[config.mk]
export PLATFORM = asap7
export DESIGN_NAME = port_ctrl
export DESIGN_NICKNAME = d
export VERILOG_FILES = /design/src/rtl/port_ctrl_pkg.sv /design/src/rtl/port_ctrl_rr_arbiter2.sv /design/src/rtl/port_ctrl.sv
export SDC_FILE = /design/constraint.sdc
export NUM_CORES = 1
export LEC_CHECK = 0
export BUFFER_PORTS_ARGS = -buffer_cell BUFx2_ASAP7_75t_R
export CAP_MARGIN = 10
export CELL_PAD_IN_SITES_DETAIL_PLACEMENT = 2
export CELL_PAD_IN_SITES_GLOBAL_PLACEMENT = 2
export CORE_ASPECT_RATIO = 1.4
export CORE_UTILIZATION = 40
export CORNER = BC
export DETAILED_ROUTE_END_ITERATION = 10
export PLACE_DENSITY_LB_ADDON = 0.25
export SYNTH_ARGS = -nofsm -noshare
export SYNTH_HDL_FRONTEND = slang
export SYNTH_HIERARCHICAL = 1
export SYNTH_MINIMUM_KEEP_SIZE = 0
export SYNTH_SLANG_ARGS = --single-unit
export TNS_END_PERCENT = 5
[constraint.sdc]
# times in ps, capacitances in fF
create_clock -name clk -period 410 [get_ports clk]
set_clock_uncertainty 5 [all_clocks]
set_input_delay 41 -clock clk [delete_from_list [all_inputs] [get_ports clk]]
set_output_delay 41 -clock clk [all_outputs]
set_load 1 [all_outputs]
[src/rtl/port_ctrl_pkg.sv]
`default_nettype none
// ============================================================================
// Module      : port_ctrl_pkg
// Description : Shared types and constants for the GPIO port access
//               controller: command opcodes, FSM states, register-file
//               reset values and the latched command record.
// Revision    : 1.0 - initial release
// ============================================================================
package port_ctrl_pkg;

  localparam int DATA_W   = 8;
  localparam int PORT_NUM = 3;
  localparam int PIDX_W   = $clog2(PORT_NUM);

  typedef enum logic [2:0] {
    WR_BYTE = 3'd0,
    SET_BIT = 3'd1,
    CLR_BIT = 3'd2,
    TGL_BIT = 3'd3,
    RD_PIN  = 3'd4
  } op_e;

  typedef enum logic [1:0] {
    IDLE = 2'd0,
    EXEC = 2'd1,
    DONE = 2'd2
  } state_e;

  // Port C powers up as output (DDR=FF); A and B as inputs.
  localparam logic [PORT_NUM-1:0][DATA_W-1:0] DDR_RST  = {8'hFF, 8'h00, 8'h00};
  localparam logic [DATA_W-1:0]               PORT_RST = 8'h00;

  // One requester's command as seen by the arbiter mux.
  typedef struct packed {
    logic [2:0]        op;
    logic              sel_port;   // 0 = DDR, 1 = PORT
    logic [PIDX_W-1:0] port;
    logic [2:0]        bit_idx;
    logic [DATA_W-1:0] wdata;
  } cmd_t;

  // Single-bit mask for the bit-manipulation ops.
  function automatic logic [DATA_W-1:0] bit_mask(input logic [2:0] b);
    return DATA_W'(1) << b;
  endfunction

endpackage
`default_nettype wire

[src/rtl/port_ctrl_rr_arbiter2.sv]
`default_nettype none
// ============================================================================
// Module      : rr_arbiter2
// Description : Two-way round-robin arbiter. On a tie the requester that is
//               not the pointer wins; the pointer then follows the grant, so
//               after an advance it names the requester currently served.
// Revision    : 1.0 - initial release
// ============================================================================
module rr_arbiter2 (
  input  logic       clk,
  input  logic       rst,
  input  logic [1:0] req_i,
  input  logic       advance_i,
  output logic [1:0] gnt_o,
  output logic       ptr_o
);

  logic ptr_q;

  // One-hot grant; a tie goes to the requester other than the pointer.
  always_comb begin
    gnt_o = req_i;
    if (req_i == 2'b11) begin
      gnt_o = ptr_q ? 2'b01 : 2'b10;
    end
  end

  // Pointer tracks the most recent grant; reset to 1 so req0 wins first tie.
  always_ff @(posedge clk) begin
    if (rst) begin
      ptr_q <= 1'b1;
    end else if (advance_i && (req_i != 2'b00)) begin
      ptr_q <= gnt_o[1];
    end
  end

  assign ptr_o = ptr_q;

endmodule
`default_nettype wire

[src/rtl/port_ctrl.sv]
`default_nettype none
// ============================================================================
// Module      : port_ctrl
// Description : Access controller for the GPIO DDR/PORT/PIN register file.
//               Arbitrates CPU (req0) and debug/loader (req1) round-robin,
//               keeps DDR/PORT shadows and performs byte writes, bit
//               set/clear/toggle (read-modify-write on the shadows, never on
//               PIN) and PIN reads. Each command takes IDLE->EXEC->DONE.
// Revision    : 1.0 - initial release
// ============================================================================
module port_ctrl
  import port_ctrl_pkg::*;
(
  input  logic              clk,
  input  logic              rst,
  input  logic              req0_valid_i,
  input  logic [2:0]        req0_op_i,
  input  logic              req0_reg_i,
  input  logic [PIDX_W-1:0] req0_port_i,
  input  logic [2:0]        req0_bit_i,
  input  logic [DATA_W-1:0] req0_wdata_i,
  output logic              req0_ack_o,
  output logic              req0_err_o,
  output logic [DATA_W-1:0] req0_rdata_o,
  input  logic              req1_valid_i,
  input  logic [2:0]        req1_op_i,
  input  logic              req1_reg_i,
  input  logic [PIDX_W-1:0] req1_port_i,
  input  logic [2:0]        req1_bit_i,
  input  logic [DATA_W-1:0] req1_wdata_i,
  output logic              req1_ack_o,
  output logic              req1_err_o,
  output logic [DATA_W-1:0] req1_rdata_o,
  output logic [DATA_W-1:0] p_dane_o,
  output logic [PIDX_W-1:0] p_nr_ddr_o,
  output logic [PIDX_W-1:0] p_nr_port_o,
  output logic [PIDX_W-1:0] p_nr_pin_o,
  output logic              p_wr_ddr_o,
  output logic              p_wr_port_o,
  input  logic [DATA_W-1:0] p_pin_in_i,
  output logic              busy_o
);

  state_e                            state_q;
  logic [PORT_NUM-1:0][DATA_W-1:0]   ddr_q;
  logic [PORT_NUM-1:0][DATA_W-1:0]   prt_q;

  // Latched command (only what EXEC still needs)
  logic                              rd_q;
  logic                              sel_q;
  logic [PIDX_W-1:0]                 port_q;
  logic                              cerr_q;
  logic [DATA_W-1:0]                 new_q;

  // Registered outputs
  logic [DATA_W-1:0]                 dane_q;
  logic [PIDX_W-1:0]                 nr_ddr_q;
  logic [PIDX_W-1:0]                 nr_port_q;
  logic [PIDX_W-1:0]                 nr_pin_q;
  logic                              wr_ddr_q;
  logic                              wr_port_q;
  logic [1:0]                        ack_q;
  logic                              rerr_q;
  logic [DATA_W-1:0]                 rdata_q;

  logic [1:0]                        req;
  logic [1:0]                        gnt;
  logic                              owner;
  cmd_t                              cmd0;
  cmd_t                              cmd1;
  cmd_t                              cmd_sel;
  logic                              port_ok;
  logic                              op_ok;
  logic [DATA_W-1:0]                 cur;
  logic [DATA_W-1:0]                 new_d;

  assign req  = {req1_valid_i, req0_valid_i};
  assign cmd0 = '{op: req0_op_i, sel_port: req0_reg_i, port: req0_port_i,
                  bit_idx: req0_bit_i, wdata: req0_wdata_i};
  assign cmd1 = '{op: req1_op_i, sel_port: req1_reg_i, port: req1_port_i,
                  bit_idx: req1_bit_i, wdata: req1_wdata_i};

  // The arbiter only advances in IDLE, so from EXEC onward its pointer
  // names the requester being served and routes the ack.
  rr_arbiter2 u_arb (
    .clk       (clk),
    .rst       (rst),
    .req_i     (req),
    .advance_i (state_q == IDLE),
    .gnt_o     (gnt),
    .ptr_o     (owner)
  );

  // Granted command mux and the resulting new shadow byte.
  always_comb begin
    cmd_sel = cmd_t'(({$bits(cmd_t){gnt[0]}} & cmd0) | ({$bits(cmd_t){gnt[1]}} & cmd1));
    port_ok = (cmd_sel.port < PIDX_W'(PORT_NUM));
    op_ok   = (cmd_sel.op <= RD_PIN);
    cur     = '0;
    if (port_ok) begin
      cur = cmd_sel.sel_port ? prt_q[cmd_sel.port] : ddr_q[cmd_sel.port];
    end
    case (cmd_sel.op)
      SET_BIT: new_d = cur |  bit_mask(cmd_sel.bit_idx);
      CLR_BIT: new_d = cur & ~bit_mask(cmd_sel.bit_idx);
      TGL_BIT: new_d = cur ^  bit_mask(cmd_sel.bit_idx);
      default: new_d = cmd_sel.wdata;
    endcase
  end

  // Command FSM, shadows and registered port/requester outputs.
  always_ff @(posedge clk) begin
    if (rst) begin
      state_q   <= IDLE;
      rd_q      <= 1'b0;
      sel_q     <= 1'b0;
      port_q    <= '0;
      cerr_q    <= 1'b0;
      new_q     <= '0;
      dane_q    <= '0;
      nr_ddr_q  <= '0;
      nr_port_q <= '0;
      nr_pin_q  <= '0;
      wr_ddr_q  <= 1'b0;
      wr_port_q <= 1'b0;
      ack_q     <= 2'b00;
      rerr_q    <= 1'b0;
      rdata_q   <= '0;
      for (int p = 0; p < PORT_NUM; p++) begin
        ddr_q[p] <= DDR_RST[p];
        prt_q[p] <= PORT_RST;
      end
    end else begin
      case (state_q)
        IDLE: begin
          if (req != 2'b00) begin
            rd_q   <= (cmd_sel.op == RD_PIN);
            sel_q  <= cmd_sel.sel_port;
            port_q <= cmd_sel.port;
            cerr_q <= !(port_ok && op_ok);
            new_q  <= new_d;
            // Port-side outputs are set up here so they are valid for
            // exactly the EXEC cycle.
            if (port_ok && op_ok) begin
              if (cmd_sel.op == RD_PIN) begin
                nr_pin_q <= cmd_sel.port;
              end else begin
                dane_q    <= new_d;
                nr_ddr_q  <= cmd_sel.port;
                nr_port_q <= cmd_sel.port;
                wr_ddr_q  <= !cmd_sel.sel_port;
                wr_port_q <= cmd_sel.sel_port;
              end
            end
            state_q <= EXEC;
          end
        end
        EXEC: begin
          wr_ddr_q  <= 1'b0;
          wr_port_q <= 1'b0;
          rerr_q    <= cerr_q;
          rdata_q   <= '0;
          if (!cerr_q) begin
            if (rd_q) begin
              rdata_q <= p_pin_in_i;
            end else begin
              rdata_q <= new_q;
              if (sel_q) begin
                prt_q[port_q] <= new_q;
              end else begin
                ddr_q[port_q] <= new_q;
              end
            end
          end
          ack_q   <= owner ? 2'b10 : 2'b01;
          state_q <= DONE;
        end
        DONE: begin
          ack_q   <= 2'b00;
          rerr_q  <= 1'b0;
          rdata_q <= '0;
          state_q <= IDLE;
        end
        default: state_q <= IDLE;
      endcase
    end
  end

  assign req0_ack_o   = ack_q[0];
  assign req1_ack_o   = ack_q[1];
  assign req0_err_o   = ack_q[0] & rerr_q;
  assign req1_err_o   = ack_q[1] & rerr_q;
  assign req0_rdata_o = rdata_q;
  assign req1_rdata_o = rdata_q;
  assign p_dane_o     = dane_q;
  assign p_nr_ddr_o   = nr_ddr_q;
  assign p_nr_port_o  = nr_port_q;
  assign p_nr_pin_o   = nr_pin_q;
  assign p_wr_ddr_o   = wr_ddr_q;
  assign p_wr_port_o  = wr_port_q;
  assign busy_o       = (state_q != IDLE);

endmodule
`default_nettype wire

[asap7_excerpts/config.mk]
# From asap7/config.mk (excerpt)
# A value set with ?= is a default, which the design's own settings replace.
export DONT_USE_CELLS          = *x1p*_ASAP7* *xp*_ASAP7*
export DONT_USE_CELLS          += SDF* ICG*
export PLACE_DENSITY ?= 0.60
export MIN_ROUTING_LAYER       ?= M2
export MIN_CLK_ROUTING_LAYER   ?= M4
export MAX_ROUTING_LAYER       ?= M7
[asap7_excerpts/tech.lef]
# From asap7/lef/asap7_tech_1x_201209.lef (excerpt)
LAYER M1
  TYPE ROUTING ;
  DIRECTION VERTICAL ;
  PITCH 0.036 ;
  WIDTH 0.018 ;
END M1
LAYER M2
  TYPE ROUTING ;
  DIRECTION HORIZONTAL ;
  WIDTH 0.018 ;
  PITCH 0.045 0.036 ;
END M2
LAYER M3
  TYPE ROUTING ;
  DIRECTION VERTICAL ;
  PITCH 0.036 ;
  WIDTH 0.018 ;
END M3
LAYER M4
  TYPE ROUTING ;
  DIRECTION HORIZONTAL ;
  PITCH 0.048 ;
  WIDTH 0.024 ;
END M4
LAYER M5
  TYPE ROUTING ;
  DIRECTION VERTICAL ;
  PITCH 0.048 ;
  WIDTH 0.024 ;
END M5
LAYER M6
  TYPE ROUTING ;
  DIRECTION HORIZONTAL ;
  PITCH 0.064 ;
  WIDTH 0.032 ;
END M6
LAYER M7
  TYPE ROUTING ;
  DIRECTION VERTICAL ;
  PITCH 0.064 ;
  WIDTH 0.032 ;
  TYPE ROUTING ;
  DIRECTION VERTICAL ;
END M7
# From asap7/lef/asap7sc7p5t_28_R_1x_220121a.lef (excerpt)
SITE asap7sc7p5t
  CLASS CORE ;
  SIZE 0.054 BY 0.270 ;
END asap7sc7p5t
[asap7_excerpts/setRC.tcl]
# From asap7/setRC.tcl (excerpt)
# kohm/um and fF/um, for estimates until the routed wires are extracted.
set_layer_rc -layer M2 -resistance 4.62311E-02 -capacitance 1.84542E-01
set_layer_rc -layer M3 -resistance 3.63251E-02 -capacitance 1.53955E-01
set_layer_rc -layer M4 -resistance 2.03083E-02 -capacitance 1.89434E-01
set_layer_rc -layer M5 -resistance 1.93005E-02 -capacitance 1.71593E-01
set_layer_rc -layer M6 -resistance 1.18619E-02 -capacitance 1.76146E-01
set_layer_rc -layer M7 -resistance 1.25311E-02 -capacitance 1.47030E-01
set_wire_rc -signal -resistance 3.23151E-02 -capacitance 1.73323E-01
set_wire_rc -clock -resistance 5.13971E-02 -capacitance 1.44549E-01
[asap7_excerpts/cells.lib]
/* Parts of the Liberty data used for synthesis and timing (excerpt, values as in the source).
   Cells: for some kinds of gate, the type with the most total area after synthesis of run 1. It
   also covers part of the worst setup path after layout of run 1. Some of that path's arcs have
   their delay table, with only the index points near the path's slews and loads. Of an arc's
   conditions, only those that set its delay on the path are kept. Units and nominal conditions, the
   same in each file, are given once. Everything else is left out. */
/* asap7/lib/NLDM/asap7sc7p5t_AO_RVT_FF_nldm_211120.lib.gz */
library (asap7sc7p5t_AO_RVT_FF_nldm_211120) {
  delay_model : table_lookup;
  capacitive_load_unit (1,ff);
  leakage_power_unit : "1pW";
  time_unit : "1ps";
  voltage_unit : "1V";
  input_threshold_pct_fall : 50;
  input_threshold_pct_rise : 50;
  nom_temperature : 0;
  nom_voltage : 0.77;
  output_threshold_pct_fall : 50;
  output_threshold_pct_rise : 50;
  slew_lower_threshold_pct_fall : 10;
  slew_lower_threshold_pct_rise : 10;
  slew_upper_threshold_pct_fall : 90;
  slew_upper_threshold_pct_rise : 90;
  operating_conditions (PVT_0P77V_0C) {
    process : 1;
    temperature : 0;
    voltage : 0.77;
  }
  lu_table_template (delay_template_7x7_x1) {
    variable_1 : input_net_transition;
    variable_2 : total_output_net_capacitance;
  }
  cell (AO21x1_ASAP7_75t_R) {
    area : 0.08748;
    pin (Y) {
      direction : output;
      function : "(A1 * A2) + (B)";
      timing () {
        related_pin : "A2";
        timing_sense : positive_unate;
        timing_type : combinational;
        cell_fall (delay_template_7x7_x1) {
          index_1 ("10, 20, 40, 80, 160, 320");
          index_2 ("0.72, 1.44");
          values ( \
            "14.8948, 17.0571", \
            "17.4909, 19.6835", \
            "21.1703, 23.4258", \
            "26.5069, 28.8672", \
            "34.1768, 36.7735", \
            "45.7735, 48.6897" \
          );
        }
      }
    }
    pin (A1) {
      direction : input;
      capacitance : 0.620008;
    }
    pin (A2) {
      direction : input;
      capacitance : 0.634173;
    }
    pin (B) {
      direction : input;
      capacitance : 0.634463;
    }
  }
  cell (AO22x1_ASAP7_75t_R) {
    area : 0.13122;
    pin (Y) {
      direction : output;
      function : "(A1 * A2) + (B1 * B2)";
      timing () {
        related_pin : "B2";
        timing_sense : positive_unate;
        timing_type : combinational;
        when : "(!A1 * A2 * B1)";
        cell_fall (delay_template_7x7_x1) {
          index_1 ("80, 160");
          index_2 ("11.52, 23.04");
          values ( \
            "60.6437, 87.3766", \
            "70.6097, 97.4319" \
          );
        }
      }
    }
    pin (A1) {
      direction : input;
      capacitance : 0.415121;
    }
    pin (A2) {
      direction : input;
      capacitance : 0.451093;
    }
    pin (B1) {
      direction : input;
      capacitance : 0.439486;
    }
    pin (B2) {
      direction : input;
      capacitance : 0.466129;
    }
  }
  cell (AO32x1_ASAP7_75t_R) {
    area : 0.11664;
    pin (Y) {
      direction : output;
      function : "(A1 * A2 * A3) + (B1 * B2)";
      timing () {
        related_pin : "B1";
        timing_sense : positive_unate;
        timing_type : combinational;
        when : "(A1 * A2 * !A3 * B2)";
        cell_fall (delay_template_7x7_x1) {
          index_1 ("5, 10");
          index_2 ("0.72, 1.44, 2.88");
          values ( \
            "20.4311, 22.8672, 26.9813", \
            "21.7358, 24.1981, 28.2935" \
          );
        }
      }
    }
    pin (A1) {
      direction : input;
      capacitance : 0.555933;
    }
    pin (A2) {
      direction : input;
      capacitance : 0.469737;
    }
    pin (A3) {
      direction : input;
      capacitance : 0.517448;
    }
    pin (B1) {
      direction : input;
      capacitance : 0.485909;
    }
    pin (B2) {
      direction : input;
      capacitance : 0.443089;
    }
  }
}
/* asap7/lib/NLDM/asap7sc7p5t_INVBUF_RVT_FF_nldm_220122.lib.gz */
library (asap7sc7p5t_INVBUF_RVT_FF_nldm_211120) {
  cell (BUFx2_ASAP7_75t_R) {
    area : 0.0729;
    leakage_power () {
      value : 86.9786;
    }
    pin (Y) {
      direction : output;
      function : "A";
    }
    pin (A) {
      direction : input;
      capacitance : 0.577042;
    }
  }
}
/* asap7/lib/NLDM/asap7sc7p5t_OA_RVT_FF_nldm_211120.lib.gz */
library (asap7sc7p5t_OA_RVT_FF_nldm_211120) {
  lu_table_template (delay_template_7x7_x1) {
    variable_1 : input_net_transition;
    variable_2 : total_output_net_capacitance;
  }
  cell (OA211x2_ASAP7_75t_R) {
    area : 0.11664;
    leakage_power () {
      value : 109.87;
    }
    pin (Y) {
      direction : output;
      function : "(A1 * B * C) + (A2 * B * C)";
    }
    pin (A1) {
      direction : input;
      capacitance : 0.541166;
    }
    pin (A2) {
      direction : input;
      capacitance : 0.570419;
    }
    pin (B) {
      direction : input;
      capacitance : 0.437017;
    }
    pin (C) {
      direction : input;
      capacitance : 0.447261;
    }
  }
  cell (OA21x2_ASAP7_75t_R) {
    area : 0.10206;
    pin (Y) {
      direction : output;
      function : "(A1 * B) + (A2 * B)";
      timing () {
        related_pin : "A1";
        timing_sense : positive_unate;
        timing_type : combinational;
        cell_fall (delay_template_7x7_x1) {
          index_1 ("20, 40");
          index_2 ("11.52, 23.04, 46.08");
          values ( \
            "34.0033, 47.6281, 74.5127", \
            "37.8566, 51.5199, 78.3427" \
          );
        }
      }
    }
    pin (A1) {
      direction : input;
      capacitance : 0.618357;
    }
    pin (A2) {
      direction : input;
      capacitance : 0.64849;
    }
    pin (B) {
      direction : input;
      capacitance : 0.636321;
    }
  }
}
/* asap7/lib/NLDM/asap7sc7p5t_SIMPLE_RVT_FF_nldm_211120.lib.gz */
library (asap7sc7p5t_SIMPLE_RVT_FF_nldm_250407) {
  lu_table_template (delay_template_7x7) {
    variable_1 : input_net_transition;
    variable_2 : total_output_net_capacitance;
  }
  cell (AND2x2_ASAP7_75t_R) {
    area : 0.08748;
    cell_leakage_power : 91.3895;
    leakage_power () {
      value : 91.3895;
    }
    pin (Y) {
      direction : output;
      function : "(A * B)";
    }
    pin (A) {
      direction : input;
      capacitance : 0.565527;
    }
    pin (B) {
      direction : input;
      capacitance : 0.577011;
    }
  }
  cell (NAND2x1_ASAP7_75t_R) {
    area : 0.08748;
    cell_leakage_power : 73.0228;
    leakage_power () {
      value : 73.0228;
    }
    pin (Y) {
      direction : output;
      function : "(!A) + (!B)";
    }
    pin (A) {
      direction : input;
      capacitance : 1.07898;
    }
    pin (B) {
      direction : input;
      capacitance : 1.08055;
    }
  }
  cell (OR3x1_ASAP7_75t_R) {
    area : 0.08748;
    pin (Y) {
      direction : output;
      function : "(A) + (B) + (C)";
      timing () {
        related_pin : "C";
        timing_sense : positive_unate;
        timing_type : combinational;
        cell_fall (delay_template_7x7) {
          index_1 ("10, 20");
          index_2 ("0.72, 1.44, 2.88");
          values ( \
            "20.6325, 23.1986, 27.4568", \
            "22.3352, 24.8895, 29.1497" \
          );
        }
      }
    }
    pin (A) {
      direction : input;
      capacitance : 0.653695;
    }
    pin (B) {
      direction : input;
      capacitance : 0.613187;
    }
    pin (C) {
      direction : input;
      capacitance : 0.646268;
    }
  }
}
/* asap7/lib/NLDM/asap7sc7p5t_SEQ_RVT_FF_nldm_220123.lib */
library (asap7sc7p5t_SEQ_RVT_FF_nldm_220123) {
  lu_table_template (delay_template_7x7) {
    variable_1 : input_net_transition;
    variable_2 : total_output_net_capacitance;
  }
  cell (DFFHQNx1_ASAP7_75t_R) {
    area : 0.2916;
    leakage_power () {
      value : 150.698;
    }
    pin (QN) {
      direction : output;
      function : "IQN";
      timing () {
        related_pin : "CLK";
        timing_sense : non_unate;
        timing_type : rising_edge;
        cell_fall (delay_template_7x7) {
          index_1 ("20, 40");
          index_2 ("1.44, 2.88, 5.76, 11.52");
          values ( \
            "40.0331, 45.8049, 54.6668, 69.46", \
            "43.9543, 49.7248, 58.5865, 73.3693" \
          );
        }
      }
    }
    pin (CLK) {
      direction : input;
      capacitance : 0.52201;
    }
    pin (D) {
      direction : input;
      capacitance : 0.62135;
    }
    ff (IQN,IQNN) {
      clocked_on : "CLK";
      next_state : "!D";
    }
  }
}
== Use of the excerpt's cells after synthesis of run 1 ==
{| class="wikitable"
|+ Instances and area
! cell type !! number !! area of all instances (um^2)
|-
| DFFHQNx1 || 89 || 25.952
|-
| NAND2x1 || 80 || 6.998
|-
| OA211x2 || 51 || 5.949
|-
| AND2x2 || 38 || 3.324
|-
| OA21x2 || 28 || 2.858
|-
| BUFx2 || 37 || 2.697
|-
| AO21x1 || 27 || 2.362
|-
| AO22x1 || 18 || 2.362
|-
| OR3x1 || 18 || 1.575
|-
| AO32x1 || 9 || 1.050
|-
| types not in the excerpt (32) || 189 || 18.487
|-
| total || 584 || 73.614
|}

== Worst setup path after layout of run 1, arc by arc ==
With extracted wires. A load is pins plus wire; the timer also models wire resistance, so a delay can differ from the table's value at that load.

* Path type: register to register
* Clock arrival at the launching flip-flop: 49.4 ps

{| class="wikitable"
|+ Arc by arc
! cell type !! timing arc !! transitions !! wire delay to the input (ps) !! slew at the input (ps) !! fanout !! load (fF) !! arc delay (ps)
|-
| DFFHQNx1 || CLK to QN || rise to fall || 0.0 || 21.7 || 4 || 4.75 || 51.7
|-
| OA21x2 || A1 to Y || fall to fall || 0.3 || 35.4 || 30 || 27.61 || 50.2
|-
| AO22x1 || B2 to Y || fall to fall || 1.4 || 81.3 || 24 || 18.93 || 73.2
|-
| AO21x1 || A2 to Y || fall to fall || 9.2 || 109.9 || 1 || 0.59 || 28.9
|-
| AO32x1 || B1 to Y || fall to fall || 0.0 || 8.8 || 1 || 0.72 || 21.4
|-
| OR3x1 || C to Y || fall to fall || 0.0 || 10.1 || 2 || 2.35 || 25.7
|-
| AO21x1 || A2 to Y || fall to fall || 0.3 || 17.0 || 2 || 1.43 || 18.8
|-
| AO33x2 || B2 to Y || fall to fall || 0.1 || 11.6 || 1 || 0.82 || 28.9
|}

* Arrival time: 359.5 ps
* Data required time: 454.1 ps
* Slack: 94.6 ps

==> results_tabular.tex, run 1 <==
\begin{tabular}{lr}
\hline
Metric & Value \\
\hline
\multicolumn{2}{l}{\textbf{Final layout}} \\
\quad Multi-input gate area & 40.8 um\^{}2 \\
\quad Post-route standard cell area excluding fillers & 82.0 um\^{}2 \\
\quad Final-stage net count & 676 \\
\quad Layout Cells excl Fill & 753 \\
\quad Area Growth Syn to Fin & 11.3\% \\
\quad Number of antenna diodes & 0 \\
\quad FF+latch area & 26.0 um\^{}2 \\
\quad Filler cell count in the final layout & 1187 \\
\quad Fraction of final layout cells sized beyond drive strength 1 & 40.8\% \\
\multicolumn{2}{l}{\textbf{Min path}} \\
\quad Hold Path End & p\_nr\_port\_o[1]\$\_SDFFE\_PP0P\_ \\
\quad Startpoint of the worst hold path & rst \\
\quad Path class of the lowest-slack min-delay path & in -> reg \\
\quad Cell depth of the worst hold path & 2 \\
\multicolumn{2}{l}{\textbf{Setup path}} \\
\quad Worst Path Max Fanout & 30 \\
\quad Reg-to-Reg End & p\_dane\_o[1]\$\_SDFFE\_PP0P\_ \\
\quad Register-to-register path setup slack & 95 ps \\
\quad R2r worst-path depth & 7 \\
\quad Launching element type of the critical path & flip-flop \\
\quad Max stage delay cell, worst path & AO22x1 \\
\quad Worst r2r src & u\_arb/ptr\_o\$\_SDFFE\_PP1P\_ \\
\quad CP dominant cell by count & AO21x1 \\
\quad Delay of the slowest critical-path stage & 73 ps \\
\quad Kind of critical path & reg -> reg \\
\quad Family of cells with the greatest summed delay on the critical path & compound AO/OA/AOI/OAI gates \\
\quad Crit path buffers/inverters & 0 \\
\quad Arrival time reported for the critical path endpoint & 360 ps \\
\quad Data required time of the critical path & 454 ps \\
\quad Worst setup EP type & flip-flop \\
\quad Critical-path cell list & OA21x2 > AO22x1 > AO21x1 > AO32x1 > OR3x1 > AO21x1 > AO33x2 \\
\multicolumn{2}{l}{\textbf{Global routing}} \\
\quad Via count of the first global-routing pass & 5503 \\
\quad First-pass GRT wire length & 2.93 mm \\
\quad Overflow left after global routing & 0 \\
\quad Overall routing resource usage & 9.53\% \\
\quad Largest net degree at the start of global routing & 55 \\
\multicolumn{2}{l}{\textbf{Pwr}} \\
\quad Total power density per cell area & 11100 nW/um\^{}2 \\
\quad Total leakage power & 52.1 nW \\
\quad Worst voltage drop across the vdd grid & 2.58 mV \\
\quad Total Power Consumption & 0.909 mW \\
\multicolumn{2}{l}{\textbf{Detailed routing}} \\
\quad Via total after detailed routing & 5543 \\
\quad Total routed wirelength & 1.86 mm \\
\quad First drt pass iteration count & 4 \\
\quad Detailed-route DRC error count & 0 \\
\quad Post-route ant nets & 0 \\
\quad Avg WL per Cell & 2.46 um \\
\quad Number of design-rule violations left by the first detailed-router iteration & 142 \\
\quad Via/cell ratio & 7.36 \\
\multicolumn{2}{l}{\textbf{Synthesis}} \\
\quad Post-synthesis register bit count & 89 \\
\quad Top cell type's share of synthesized area & 35.3\% \\
\quad Syn avg cell area & 0.126 um\^{}2 \\
\quad Ys async rst share & 0\% \\
\quad Post-synthesis adder-cell area fraction & 0\% \\
\quad Synthesized instance count & 584 \\
\quad Combinational family with the most area after synthesis & compound AO/OA/AOI/OAI gates \\
\quad Commonest cells in the synthesized netlist & 89 x DFFHQNx1, 80 x NAND2x1, 58 x INVx1, 51 x OA211x2, 38 x AND2x2 \\
\quad Area of the mapped netlist & 73.6 um\^{}2 \\
\quad Netlist cell types & 42 \\
\quad Synthesized-area fraction occupied by xor and xnor cells & 0.218\% \\
\quad Post-synth net total & 630 \\
\quad Warnings from Yosys & 33 \\
\quad Cell with the most instances after synthesis & DFFHQNx1 \\
\quad Seq/Total Area, Yosys & 35.3\% \\
\quad Largest cells by area after synthesis & DFFHQNx1 35\%, NAND2x1 9.5\%, OA211x2 8.1\%, AND2x2 4.5\%, OA21x2 3.9\% \\
\quad Complex-gate fraction of the synthesized area & 29.8\% \\
\quad Synthesized-area fraction occupied by and/or/nand/nor cells & 25.4\% \\
\quad Most instantiated flip-flop cell in the synthesis netlist & DFFHQNx1 \\
\quad Yosys top cell by area & DFFHQNx1 \\
\multicolumn{2}{l}{\textbf{Timing}} \\
\quad Worst slew margin relative to its limit & 59.9\% \\
\quad Max-slew violations & 0 \\
\quad Setup TNS & 0 ps \\
\quad Slew at the pin with the worst max-slew slack & 128 ps \\
\quad Hold Fails Final Rpt & 0 \\
\quad Final setup violation count & 0 \\
\quad RSZ-0062 raised after global routing & no \\
\quad Maximum clock frequency & 3.17 GHz \\
\quad Clock period minus final worst setup slack & 315 ps \\
\quad Fraction of the cycle the final worst path needs & 76.9\% \\
\multicolumn{2}{l}{\textbf{Placement}} \\
\quad Number of input and output port buffers inserted & 82 \\
\quad Placed Instances & 737 \\
\quad Final HPWL DP & 1.35 mm \\
\quad Gpl congestion & 0.535 \\
\quad Placement Cell Area & 79.1 um\^{}2 \\
\multicolumn{2}{l}{\textbf{Clock network}} \\
\quad Quantity of hold-fixing buffers added after cts & 0 \\
\quad Clock transition at path regs & 22 ps \\
\quad Clock tree from TritonCTS & done \\
\quad Number of clock buffers inserted by TritonCTS & 9 \\
\quad Clock root buffer & BUFx4 \\
\quad Setup bufs post-CTS & 0 \\
\quad TritonCTS Sinks & 89 \\
\quad CTS H-tree lvls & 3 \\
\quad Number of gates given a new drive strength after cts & 0 \\
\quad Insertion delay to the later sink of the worst-skew pair & 50 ps \\
\quad Buffers from clock root to sink, at most & 2 \\
\multicolumn{2}{l}{\textbf{Floorplan}} \\
\quad Initial core utilization & 40.6\% \\
\quad Cell row count & 59 \\
\quad Die boundary height & 18.1 um \\
\quad Boundary Pins & 83 \\
\quad Die width & 13.5 um \\
\quad Die footprint & 243 um\^{}2 \\
\quad Core region area & 182 um\^{}2 \\
\multicolumn{2}{l}{\textbf{Outcome}} \\
\quad Outcome & finished, final reports clean \\
\multicolumn{2}{l}{\textbf{Flow run}} \\
\quad Maximum Capacitance Violations & 0 \\
\hline
\end{tabular}
[per-layer routing]
layer	global-route usage (%)	wire length, um
M4	2.53	124
M7	0	0
M3	20.6	949
M6	0	0
M5	1.97	35
M2	21.1	746
[state kept, by name, summed over array words and instances, names as in the netlist, 2 cells and up]
signal        count
ddr_q            24
p_nr_pin_o        2
p_nr_port_o       2
p_dane_o          8
state_q           2
port_q            2
ack_q             2
prt_q            24
req0_rdata_o      8
new_q             8
[cells by family after synthesis]
family                 count (synthesis)
AND/OR/NAND/NOR                      201
buffers and inverters                110
XOR/XNOR                               1
flip-flops                            89
AO/OA/AOI/OAI                        183
[layout by cell type (no fill, tap or decap), types with 4 or more instances in the layout]
master,netlist,routed
NOR2x1,15,15
OA21x2,28,28
OAI22x1,9,9
AO21x1,27,27
BUFx4,0,9
AND2x2,38,38
AOI21x1,4,4
AO33x2,12,12
AO22x1,18,18
OA211x2,51,51
AND3x1,13,13
OR2x2,12,12
BUFx2,37,83
NAND2x1,80,80
OR3x1,18,18
INVx1,58,58
AND4x1,4,4
OR4x1,6,6
BUFx24,0,4
DFFHQNx1,89,89
AO32x1,9,9
NAND3x1,6,6
AOI22x1,11,11
[per-stage QoR]
| stage | hold slack [ps] | setup slack, ps | utilization [%] |
|---|---|---|---|
| 2_1_floorplan | 34.1 | 157 | - |
| 3_3_place_gp | 35.6 | 81.2 | 43.6 |
| 3_5_place_dp | 35.6 | 75.7 | 43.6 |
| 4_1_cts | 14.2 | 94.5 | 45.2 |
| 5_1_grt | 14.5 | 86.8 | 45.2 |
| 6_report | 15.6 | 94.6 | 45.2 |
[power by group]
group	switching, mW	leakage, nW	internal [mW]
clock	0.125	2.69	0.188
sequential	0.0205	14.2	0.358
combinational	0.115	35.2	0.102
total	0.261	52.1	0.648
[cell type report]
type	instances	share of cell area, %
clock buffers	14	3.34
clock inverters	2	0.213
inverters	60	3.26
multi-input cells	385	49.7
flip-flops and latches	89	31.7
well taps	118	4.20
repair buffers	85	7.61
[worst max-delay path by stage]
stage	slack [ps]	cells past startpoint	startpoint	to
floorplan	157	9	u_arb/ptr_o$_SDFFE_PP1P_	new_q[3]$_SDFFE_PP0P_
global placement	81	9	req0_valid_i	p_dane_o[0]$_SDFFE_PP0P_
detailed placement	76	9	req0_valid_i	p_dane_o[1]$_SDFFE_PP0P_
CTS	94	7	u_arb/ptr_o$_SDFFE_PP1P_	p_dane_o[1]$_SDFFE_PP0P_
global route	87	7	u_arb/ptr_o$_SDFFE_PP1P_	p_dane_o[1]$_SDFFE_PP0P_
finish	95	7	u_arb/ptr_o$_SDFFE_PP1P_	p_dane_o[1]$_SDFFE_PP0P_
Note: power is estimated with default switching activity, not from simulation.
==> run 2: changes to the inputs <==
--- a/config.mk
+++ b/config.mk
@@ -5,12 +5,13 @@
 export SDC_FILE = /design/constraint.sdc
 export NUM_CORES = 1
 export LEC_CHECK = 0
+export ABC_AREA = 1
 export BUFFER_PORTS_ARGS = -buffer_cell BUFx2_ASAP7_75t_R
 export CAP_MARGIN = 10
 export CELL_PAD_IN_SITES_DETAIL_PLACEMENT = 2
 export CELL_PAD_IN_SITES_GLOBAL_PLACEMENT = 2
 export CORE_ASPECT_RATIO = 1.4
-export CORE_UTILIZATION = 40
+export CORE_UTILIZATION = 33
 export CORNER = BC
 export DETAILED_ROUTE_END_ITERATION = 10
 export PLACE_DENSITY_LB_ADDON = 0.25
==> constraint.sdc (replaced) <==
# times in ps, capacitances in fF
create_clock -name clk -period 270 [get_ports clk]
set_clock_uncertainty 5 [all_clocks]
set_input_delay 27 -clock clk [delete_from_list [all_inputs] [get_ports clk]]
set_output_delay 27 -clock clk [all_outputs]
set_load 1 [all_outputs]
==> run 2 against run 1 <==
Against the previous run: clock power up 23%; maximum frequency up 22%; sequential cell count unchanged; routed wire length up 11%; global-route usage down 1.0 points; highest routed layer unchanged; power up 46%; register-to-register slack worse by 84 ps; clock-buffer cell count unchanged; critical path depth up 6; area after synthesis up 3.6%.
==> results_tabular.tex, run 2 <==
\begin{tabular}{lr}
\hline
Metric & Value \\
\hline
\multicolumn{2}{l}{\textbf{Pwr}} \\
\quad Total leakage power & 53.8 nW (+3.3\%) \\
\quad Total power density per cell area & 15500 nW/um\^{}2 (+39\%) \\
\quad Worst voltage drop across the vdd grid & 4.93 mV (+91\%) \\
\multicolumn{2}{l}{\textbf{Timing}} \\
\quad Worst slew margin relative to its limit & 66.1\% (+6.2 points) \\
\quad Maximum clock frequency & 3.85 GHz (+22\%) \\
\quad Slew at the pin with the worst max-slew slack & 108 ps (-20.0 ps) \\
\quad Setup TNS & 0 ps (unchanged) \\
\quad Hold Fails Final Rpt & 0 (unchanged) \\
\quad Fraction of the cycle the final worst path needs & 96.1\% (+19 points) \\
\quad RSZ-0062 raised after global routing & no \\
\quad Clock period minus final worst setup slack & 260 ps (-55.9 ps) \\
\quad Final setup violation count & 0 (unchanged) \\
\quad Max-slew violations & 0 (unchanged) \\
\quad WHS & 5.59 ps (-9.98 ps) \\
\multicolumn{2}{l}{\textbf{Final layout}} \\
\quad Fraction of final layout cells sized beyond drive strength 1 & 31.1\% (-9.6 points) \\
\quad Largest registers & ddr\_q: 24 flops, prt\_q: 24 flops \\
\quad Most frequent standard cell in the layout excluding fill and tap cells & NAND2x1 \\
\quad Area Growth Syn to Fin & 12.8\% \\
\quad Post-route standard cell area excluding fillers & 86.1 um\^{}2 (+5.0\%) \\
\quad Commonest non-fill, non-tap cells in the layout & 103 x NAND2x1, 95 x INVx1, 89 x DFFHQNx1 \\
\quad Final-stage net count & 759 (+12\%) \\
\quad Filler cell count in the final layout & 1440 (+21\%) \\
\quad Number of antenna diodes & 0 (unchanged) \\
\multicolumn{2}{l}{\textbf{Setup path}} \\
\quad Worst Path Max Fanout & 14 (-53\%) \\
\quad Data required time of the critical path & 306 ps (-148 ps) \\
\quad Launching element type of the critical path & flip-flop \\
\quad Arrival time reported for the critical path endpoint & 296 ps (-64 ps) \\
\quad Worst setup EP type & flip-flop \\
\quad Kind of critical path & reg -> reg \\
\multicolumn{2}{l}{\textbf{Floorplan}} \\
\quad Die width & 14.8 um (+10\%) \\
\quad Core region area & 228 um\^{}2 (+26\%) \\
\quad Cell row count & 66 (+12\%) \\
\quad Initial core utilization & 33.4\% (-7.1 points) \\
\quad Die boundary height & 20.0 um (+11\%) \\
\quad Die footprint & 297 um\^{}2 (+22\%) \\
\quad Boundary Pins & 83 (unchanged) \\
\multicolumn{2}{l}{\textbf{Synthesis}} \\
\quad Netlist cell types & 29 (-31\%) \\
\quad Post-synthesis register bit count & 89 (unchanged) \\
\quad Yosys top cell by area & DFFHQNx1 \\
\quad Synthesized instance count & 644 (+10\%) \\
\quad Post-synth net total & 690 (+9.5\%) \\
\quad Ys async rst share & 0\% (unchanged) \\
\quad Most instantiated flip-flop cell in the synthesis netlist & DFFHQNx1 \\
\quad Largest cells by area after synthesis & DFFHQNx1 34\%, NAND2x1 12\%, AOI21x1 7.0\%, OA211x2 7.0\%, AO21x1 6.4\% \\
\quad Commonest cells in the synthesized netlist & 103 x NAND2x1, 95 x INVx1, 89 x DFFHQNx1, 56 x AO21x1 \\
\quad Seq/Total Area, Yosys & 34.0\% (-1.2 points) \\
\quad Area of the mapped netlist & 76.3 um\^{}2 (+3.6\%) \\
\quad Warnings from Yosys & 33 (unchanged) \\
\quad Syn avg cell area & 0.118 um\^{}2 (-6.0\%) \\
\quad Cell with the most instances after synthesis & NAND2x1 \\
\quad Top cell type's share of synthesized area & 34.0\% (-1.2 points) \\
\multicolumn{2}{l}{\textbf{Detailed routing}} \\
\quad Post-route ant nets & 0 (unchanged) \\
\quad Number of design-rule violations left by the first detailed-router iteration & 94 (-34\%) \\
\quad Detailed-route DRC error count & 0 (unchanged) \\
\quad First drt pass iteration count & 4 (unchanged) \\
\quad Via total after detailed routing & 5528 (-0.27\%) \\
\quad Total routed wirelength & 2.05 mm (+11\%) \\
\quad Via/cell ratio & 6.52 (-11\%) \\
\quad Avg WL per Cell & 2.42 um (-1.8\%) \\
\multicolumn{2}{l}{\textbf{Clock network}} \\
\quad Clock tree from TritonCTS & done \\
\quad Clock transition at path regs & 20 ps (about the same) \\
\quad Number of clock buffers inserted by TritonCTS & 9 (unchanged) \\
\quad Clock root buffer & BUFx4 \\
\quad TritonCTS Sinks & 89 (unchanged) \\
\quad Buffers from clock root to sink, at most & 2 (unchanged) \\
\quad Insertion delay to the later sink of the worst-skew pair & 50 ps (about the same) \\
\quad CTS H-tree lvls & 3 (unchanged) \\
\multicolumn{2}{l}{\textbf{Min path}} \\
\quad Path class of the lowest-slack min-delay path & in -> reg \\
\multicolumn{2}{l}{\textbf{Global routing}} \\
\quad Overflow left after global routing & 0 (unchanged) \\
\quad Largest net degree at the start of global routing & 53 (-3.6\%) \\
\quad Via count of the first global-routing pass & 5581 (+1.4\%) \\
\quad Overall routing resource usage & 8.51\% (-1.0 points) \\
\quad First-pass GRT wire length & 3.12 mm (+6.4\%) \\
\multicolumn{2}{l}{\textbf{Flow run}} \\
\quad Maximum Capacitance Violations & 0 (unchanged) \\
\multicolumn{2}{l}{\textbf{Placement}} \\
\quad Placement Cell Area & 83.7 um\^{}2 (+5.9\%) \\
\quad Gpl congestion & 0.545 (+2.0\%) \\
\quad Number of input and output port buffers inserted & 82 (unchanged) \\
\quad Final HPWL DP & 1.55 mm (+15\%) \\
\multicolumn{2}{l}{\textbf{Outcome}} \\
\quad Outcome & finished, final reports clean \\
\hline
\end{tabular}
[run 2: cell types whose count changed in the layout (fill, tap and decap cells not counted), sizes merged, moves of 26 or more]
| cell | previous run | this run |
|---|---|---|
| NOR2 | 15 | 43 |
| AO21 | 29 | 56 |
| BUF | 99 | 125 |
| AOI21 | 4 | 46 |
| NAND2 | 82 | 109 |
| INV | 62 | 102 |
[run 2: final timing paths]
path | from | end | slack [ps] | cells past startpoint
setup reg to reg | u_arb/ptr_o$_SDFFE_PP1P_ | new_q[3]$_SDFFE_PP0P_ | 10 | 13
hold reg to reg | p_dane_o[3]$_SDFFE_PP0P_ | p_dane_o[3]$_SDFFE_PP0P_ | 41 | 2
hold / removal | rst | cerr_q$_SDFFE_PP0P_ | 6 | 2
setup / recovery | u_arb/ptr_o$_SDFFE_PP1P_ | new_q[3]$_SDFFE_PP0P_ | 10 | 13
[run 2: area by class of cell]
cell class	count	area [um^2]	area share (%)
Sequential cell	89	26.0	30.1
Inverter	102	4.59	5.34
Clock buffer	14	2.17	2.52
Multi-Input combinational cell	400	40.9	47.5
Tap cell	132	3.85	4.47
Timing Repair Buffer	111	8.65	10.0
[run 2: logic make-up (layout without fill, tap and decap cells)]
logic type	count (synthesis)	after routing	synth area share (%)
AO/OA/AOI/OAI	199	199	29.3
buffers and inverters	155	227	12.4
flip-flops	89	89	34.0
AND/OR/NAND/NOR	201	201	24.3
[run 2: report_power, final]
group	internal (mW)	switching, mW	total (mW)
logic	0.148	0.207	0.355
clock network	0.212	0.173	0.385
registers	0.546	0.0464	0.592
total	0.906	0.426	1.33
[run 2: stage by stage]
step | setup slack, ps | total power [mW] | instances | utilization (%)
global route | 2.79 | 1.37 | 848 | 37.7
finish | 10.5 | 1.33 | 848 | 37.7
CTS | 10.2 | 1.34 | 848 | 37.7
detailed placement | 11.4 | 0.968 | 831 | 36.7
floorplan | 25.5 | 0.894 | 644 | -
global placement | 14.4 | 0.964 | 831 | 36.7
[run 2: routing by layer]
metal / wire, um / up-vias / track usage (%)
M1: - / 2224 / -
M2: 829 / 3079 / 17.7
M3: 1070 / 172 / 18.9
M4: 85 / 53 / 1.78
M5: 63 / 0 / 2.50
M6: 0 / 0 / 0
M7: 0 / - / 0
[run 2: critical path, stage by stage (launching register included)]
cell	delay (ps)
DFFHQNx1	46
INVx4	11
NAND2x2	9
AND2x2	23
INVx1	12
OAI21x1	17
BUFx3	27
NOR2x1	14
AOI21x1	12
AOI21x1	9
NAND2x1	17
AO21x1	17
NAND2x1	12
AOI21x1	11
[run 2: what timing repair did]
| item | CTS | global route |
|---|---|---|
| hold buffers | 3 | 0 |
| setup buffers | 0 | 0 |
| resized for setup | 0 | 0 |
| endpoints found under the hold margin | 1 | 0 |
==> run 3: changes to the inputs <==
--- a/config.mk
+++ b/config.mk
@@ -14,7 +14,7 @@
 export CORE_UTILIZATION = 33
 export CORNER = BC
 export DETAILED_ROUTE_END_ITERATION = 10
-export PLACE_DENSITY_LB_ADDON = 0.25
+export PLACE_DENSITY = 0.77
 export SYNTH_ARGS = -nofsm -noshare
 export SYNTH_HDL_FRONTEND = slang
 export SYNTH_HIERARCHICAL = 1
==> run 3 against run 2 <==
Against the previous run: via count grew 0.33%; first-iteration DRC count grew 52%; critical path type unchanged; critical endpoint unchanged; highest routed layer unchanged; sequential cell count is the same; largest power group unchanged.
==> results_tabular.tex, run 3 (synthesis gave the netlist of run 2 again) <==
\begin{tabular}{lr}
\hline
Metric & Value \\
\hline
\multicolumn{2}{l}{\textbf{Min path}} \\
\quad Cell depth of the worst hold path & 5 (+3) \\
\quad Startpoint of the worst hold path & req1\_wdata\_i[5] \\
\quad Path class of the lowest-slack min-delay path & in -> reg \\
\quad Hold Path End & new\_q[5]\$\_SDFFE\_PP0P\_ \\
\multicolumn{2}{l}{\textbf{Timing}} \\
\quad Max-slew violations & 0 (unchanged) \\
\quad Clock period minus final worst setup slack & 263 ps (+3.74 ps) \\
\quad Hold Fails Final Rpt & 0 (unchanged) \\
\quad Fraction of the cycle the final worst path needs & 97.5\% (+1.4 points) \\
\quad RSZ-0062 raised after global routing & yes \\
\quad WHS & 7.63 ps (+2.05 ps) \\
\quad Worst slew margin relative to its limit & 65.9\% (-0.24 points) \\
\quad Final setup violation count & 0 (unchanged) \\
\quad Maximum clock frequency & 3.80 GHz (-1.4\%) \\
\quad Slew at the pin with the worst max-slew slack & 109 ps (+0.759 ps) \\
\multicolumn{2}{l}{\textbf{Setup path}} \\
\quad Reg-to-Reg End & new\_q[3]\$\_SDFFE\_PP0P\_ \\
\quad Register-to-register path setup slack & 7 ps (-4 ps) \\
\quad R2r worst-path depth & 13 (unchanged) \\
\quad Critical-path cell list & INVx4 > NAND2x2 > AND2x2 > BUFx6f > INVx1 > OAI21x1 > INVx2 > AO21x1 > AND2x2 > NAND2x1 > AO21x1 > NAND2x1 > AOI21x1 \\
\quad Crit path buffers/inverters & 4 (+1) \\
\quad Worst Path Max Fanout & 10 (-4) \\
\quad Delay of the slowest critical-path stage & 48 ps (+2 ps) \\
\quad Arrival time reported for the critical path endpoint & 299 ps (+3 ps) \\
\quad Launching element type of the critical path & flip-flop \\
\quad Kind of critical path & reg -> reg \\
\quad Data required time of the critical path & 305 ps (about the same) \\
\quad Worst r2r src & u\_arb/ptr\_o\$\_SDFFE\_PP1P\_ \\
\quad Worst setup EP type & flip-flop \\
\quad Instance count on the critical path & 13 (unchanged) \\
\quad Family of cells with the greatest summed delay on the critical path & simple AND/OR/NAND/NOR gates \\
\quad Max stage delay cell, worst path & DFFHQNx1 \\
\multicolumn{2}{l}{\textbf{Clock network}} \\
\quad TritonCTS Sinks & 89 (unchanged) \\
\quad Insertion delay to the later sink of the worst-skew pair & 51 ps (about the same) \\
\quad Number of clock buffers inserted by TritonCTS & 9 (unchanged) \\
\quad Buffers from clock root to sink, at most & 2 (unchanged) \\
\quad Clock tree from TritonCTS & done \\
\quad Clock transition at path regs & 23 ps (+3 ps) \\
\quad CTS H-tree lvls & 3 (unchanged) \\
\quad Clock root buffer & BUFx4 \\
\multicolumn{2}{l}{\textbf{Final layout}} \\
\quad Multi-input gate area & 41.0 um\^{}2 (+0.32\%) \\
\quad Filler cell count in the final layout & 1400 (-2.8\%) \\
\quad Fraction of final layout cells sized beyond drive strength 1 & 31.4\% (+0.28 points) \\
\quad Number of antenna diodes & 0 (unchanged) \\
\quad Area Growth Syn to Fin & 13.1\% \\
\quad Largest registers & ddr\_q: 24 flops, prt\_q: 24 flops \\
\quad Commonest non-fill, non-tap cells in the layout & 102 x NAND2x1, 95 x INVx1, 89 x DFFHQNx1 \\
\quad Post-route standard cell area excluding fillers & 86.3 um\^{}2 (+0.27\%) \\
\quad Final-stage net count & 757 (-0.26\%) \\
\quad FF+latch area & 26.0 um\^{}2 (unchanged) \\
\quad Layout Cells excl Fill & 848 (unchanged) \\
\quad Most frequent standard cell in the layout excluding fill and tap cells & NAND2x1 \\
\multicolumn{2}{l}{\textbf{Detailed routing}} \\
\quad Post-route ant nets & 0 (unchanged) \\
\quad M4 Wirelength & 78 um (-8.2\%) \\
\quad Avg WL per Cell & 2.31 um (-4.5\%) \\
\quad First drt pass iteration count & 3 (-1) \\
\quad Detailed-route DRC error count & 0 (unchanged) \\
\quad Via total after detailed routing & 5546 (+0.33\%) \\
\quad M3 routed WL & 1.06 mm (-1.5\%) \\
\quad Total routed wirelength & 1.96 mm (-4.5\%) \\
\quad Via/cell ratio & 6.54 (+0.33\%) \\
\quad Uppermost signal routing layer after detailed routing & M5 \\
\quad M2 routed wirelength after detailed routing & 774 um (-6.6\%) \\
\quad Number of design-rule violations left by the first detailed-router iteration & 143 (+52\%) \\
\multicolumn{2}{l}{\textbf{Global routing}} \\
\quad Via count of the first global-routing pass & 5726 (+2.6\%) \\
\quad First-pass GRT wire length & 3.03 mm (-2.8\%) \\
\quad Overflow left after global routing & 0 (unchanged) \\
\quad Largest net degree at the start of global routing & 44 (-17\%) \\
\quad Overall routing resource usage & 8.08\% (-0.42 points) \\
\multicolumn{2}{l}{\textbf{Pwr}} \\
\quad Total Power Consumption & 1.32 mW (-0.86\%) \\
\quad Combinational group share of total power & 26.9\% (+0.3 points) \\
\quad Sequential power share & 44.9\% (+0.4 points) \\
\quad Total leakage power & 54.1 nW (+0.42\%) \\
\quad Worst voltage drop across the vdd grid & 4.56 mV (-7.4\%) \\
\quad Int Pwr & 0.877 mW (-3.2\%) \\
\quad Switching share of total power & 33.6\% (+1.6 points) \\
\quad Part of the power in the clock network & 28.1\% (-0.8 points) \\
\quad Total power density per cell area & 15300 nW/um\^{}2 (-1.1\%) \\
\quad Switching power total & 0.444 mW (+4.1\%) \\
\multicolumn{2}{l}{\textbf{Floorplan}} \\
\quad Die boundary height & 20.0 um (unchanged) \\
\quad Initial core utilization & 33.4\% (unchanged) \\
\quad Die footprint & 297 um\^{}2 (unchanged) \\
\quad Boundary Pins & 83 (unchanged) \\
\quad Core region area & 228 um\^{}2 (unchanged) \\
\quad Die width & 14.8 um (unchanged) \\
\quad Cell row count & 66 (unchanged) \\
\multicolumn{2}{l}{\textbf{Flow run}} \\
\quad Maximum Capacitance Violations & 0 (unchanged) \\
\multicolumn{2}{l}{\textbf{Outcome}} \\
\quad Outcome & finished, final reports clean \\
\multicolumn{2}{l}{\textbf{Placement}} \\
\quad Placement Cell Area & 83.7 um\^{}2 (unchanged) \\
\quad Number of input and output port buffers inserted & 82 (unchanged) \\
\quad Placed Instances & 829 (-0.24\%) \\
\quad Gpl congestion & 0.552 (+1.2\%) \\
\quad Final HPWL DP & 1.52 mm (-2.1\%) \\
\hline
\end{tabular}
==> run 3: changes by cell type in the layout (fill, tap and decap cells not counted), moves of 3 or more <==
cell,previous run,this run
BUFx6f,3,7
BUFx4f,0,3
BUFx3,23,17
BUFx2,87,84
==> run 3: final cells by class <==
type	instances	area share (%)
flip-flops and latches	89	30.1
repair buffers	109	10.1
clock inverters	3	0.372
multi-input cells	400	47.5
well taps	132	4.46
clock buffers	13	2.11
inverters	102	5.35
==> run 3: power groups by stage <==
stage | registers [mW] | logic, mW | clock network [mW]
2_1_floorplan | 0.582 | 0.312 | 0
6_report | 0.593 | 0.356 | 0.371
4_1_cts | 0.594 | 0.355 | 0.375
3_5_place_dp | 0.614 | 0.353 | 0
5_1_grt | 0.596 | 0.374 | 0.388
3_3_place_gp | 0.614 | 0.348 | 0
==> run 3: metal layers <==
metal | vias to the layer above | global-route usage (%)
M7 | - | 0
M6 | 0 | 0
M5 | 0 | 2.00
M4 | 54 | 1.48
M3 | 179 | 18.4
M2 | 3091 | 16.8
M1 | 2222 | -
==> run 3: how the worst max path moves through the flow <==
stage | start | endpoint | slack (ps)
floorplan | u_arb/ptr_o$_SDFFE_PP1P_ | p_nr_port_o[0]$_SDFFE_PP0P_ | 26
global placement | u_arb/ptr_o$_SDFFE_PP1P_ | p_dane_o[0]$_SDFFE_PP0P_ | 8
global route | u_arb/ptr_o$_SDFFE_PP1P_ | new_q[3]$_SDFFE_PP0P_ | -0.7
detailed placement | u_arb/ptr_o$_SDFFE_PP1P_ | p_dane_o[3]$_SDFFE_PP0P_ | 2
CTS | u_arb/ptr_o$_SDFFE_PP1P_ | p_dane_o[3]$_SDFFE_PP0P_ | 2
finish | u_arb/ptr_o$_SDFFE_PP1P_ | new_q[3]$_SDFFE_PP0P_ | 7
==> run 3: worst min-delay path: stages <==
cell and delay, ps:
BUFx2 11, AOI221x1 9, AOI21x1 7, NAND2x1 13, AOI21x1 7
==> run 3: stage by stage <==
| step | worst slack (ps) | setup TNS, ps | util, % |
|---|---|---|---|
| final | 6.73 | 0 | 37.8 |
| after global routing | -0.739 | -1.52 | 37.8 |
| after CTS | 2.03 | 0 | 37.7 |
| after detailed placement | 2.35 | 0 | 36.7 |
| after global placement | 8.25 | 0 | 36.7 |
| after floorplan | 25.5 | 0 | - |
==> run 3: repair_timing <==
item	CTS	global route
hold buffers	2	0
endpoints found under the setup margin	0	16
setup buffers	0	1
gates resized for setup	0	9
endpoints found under the hold margin	1	0
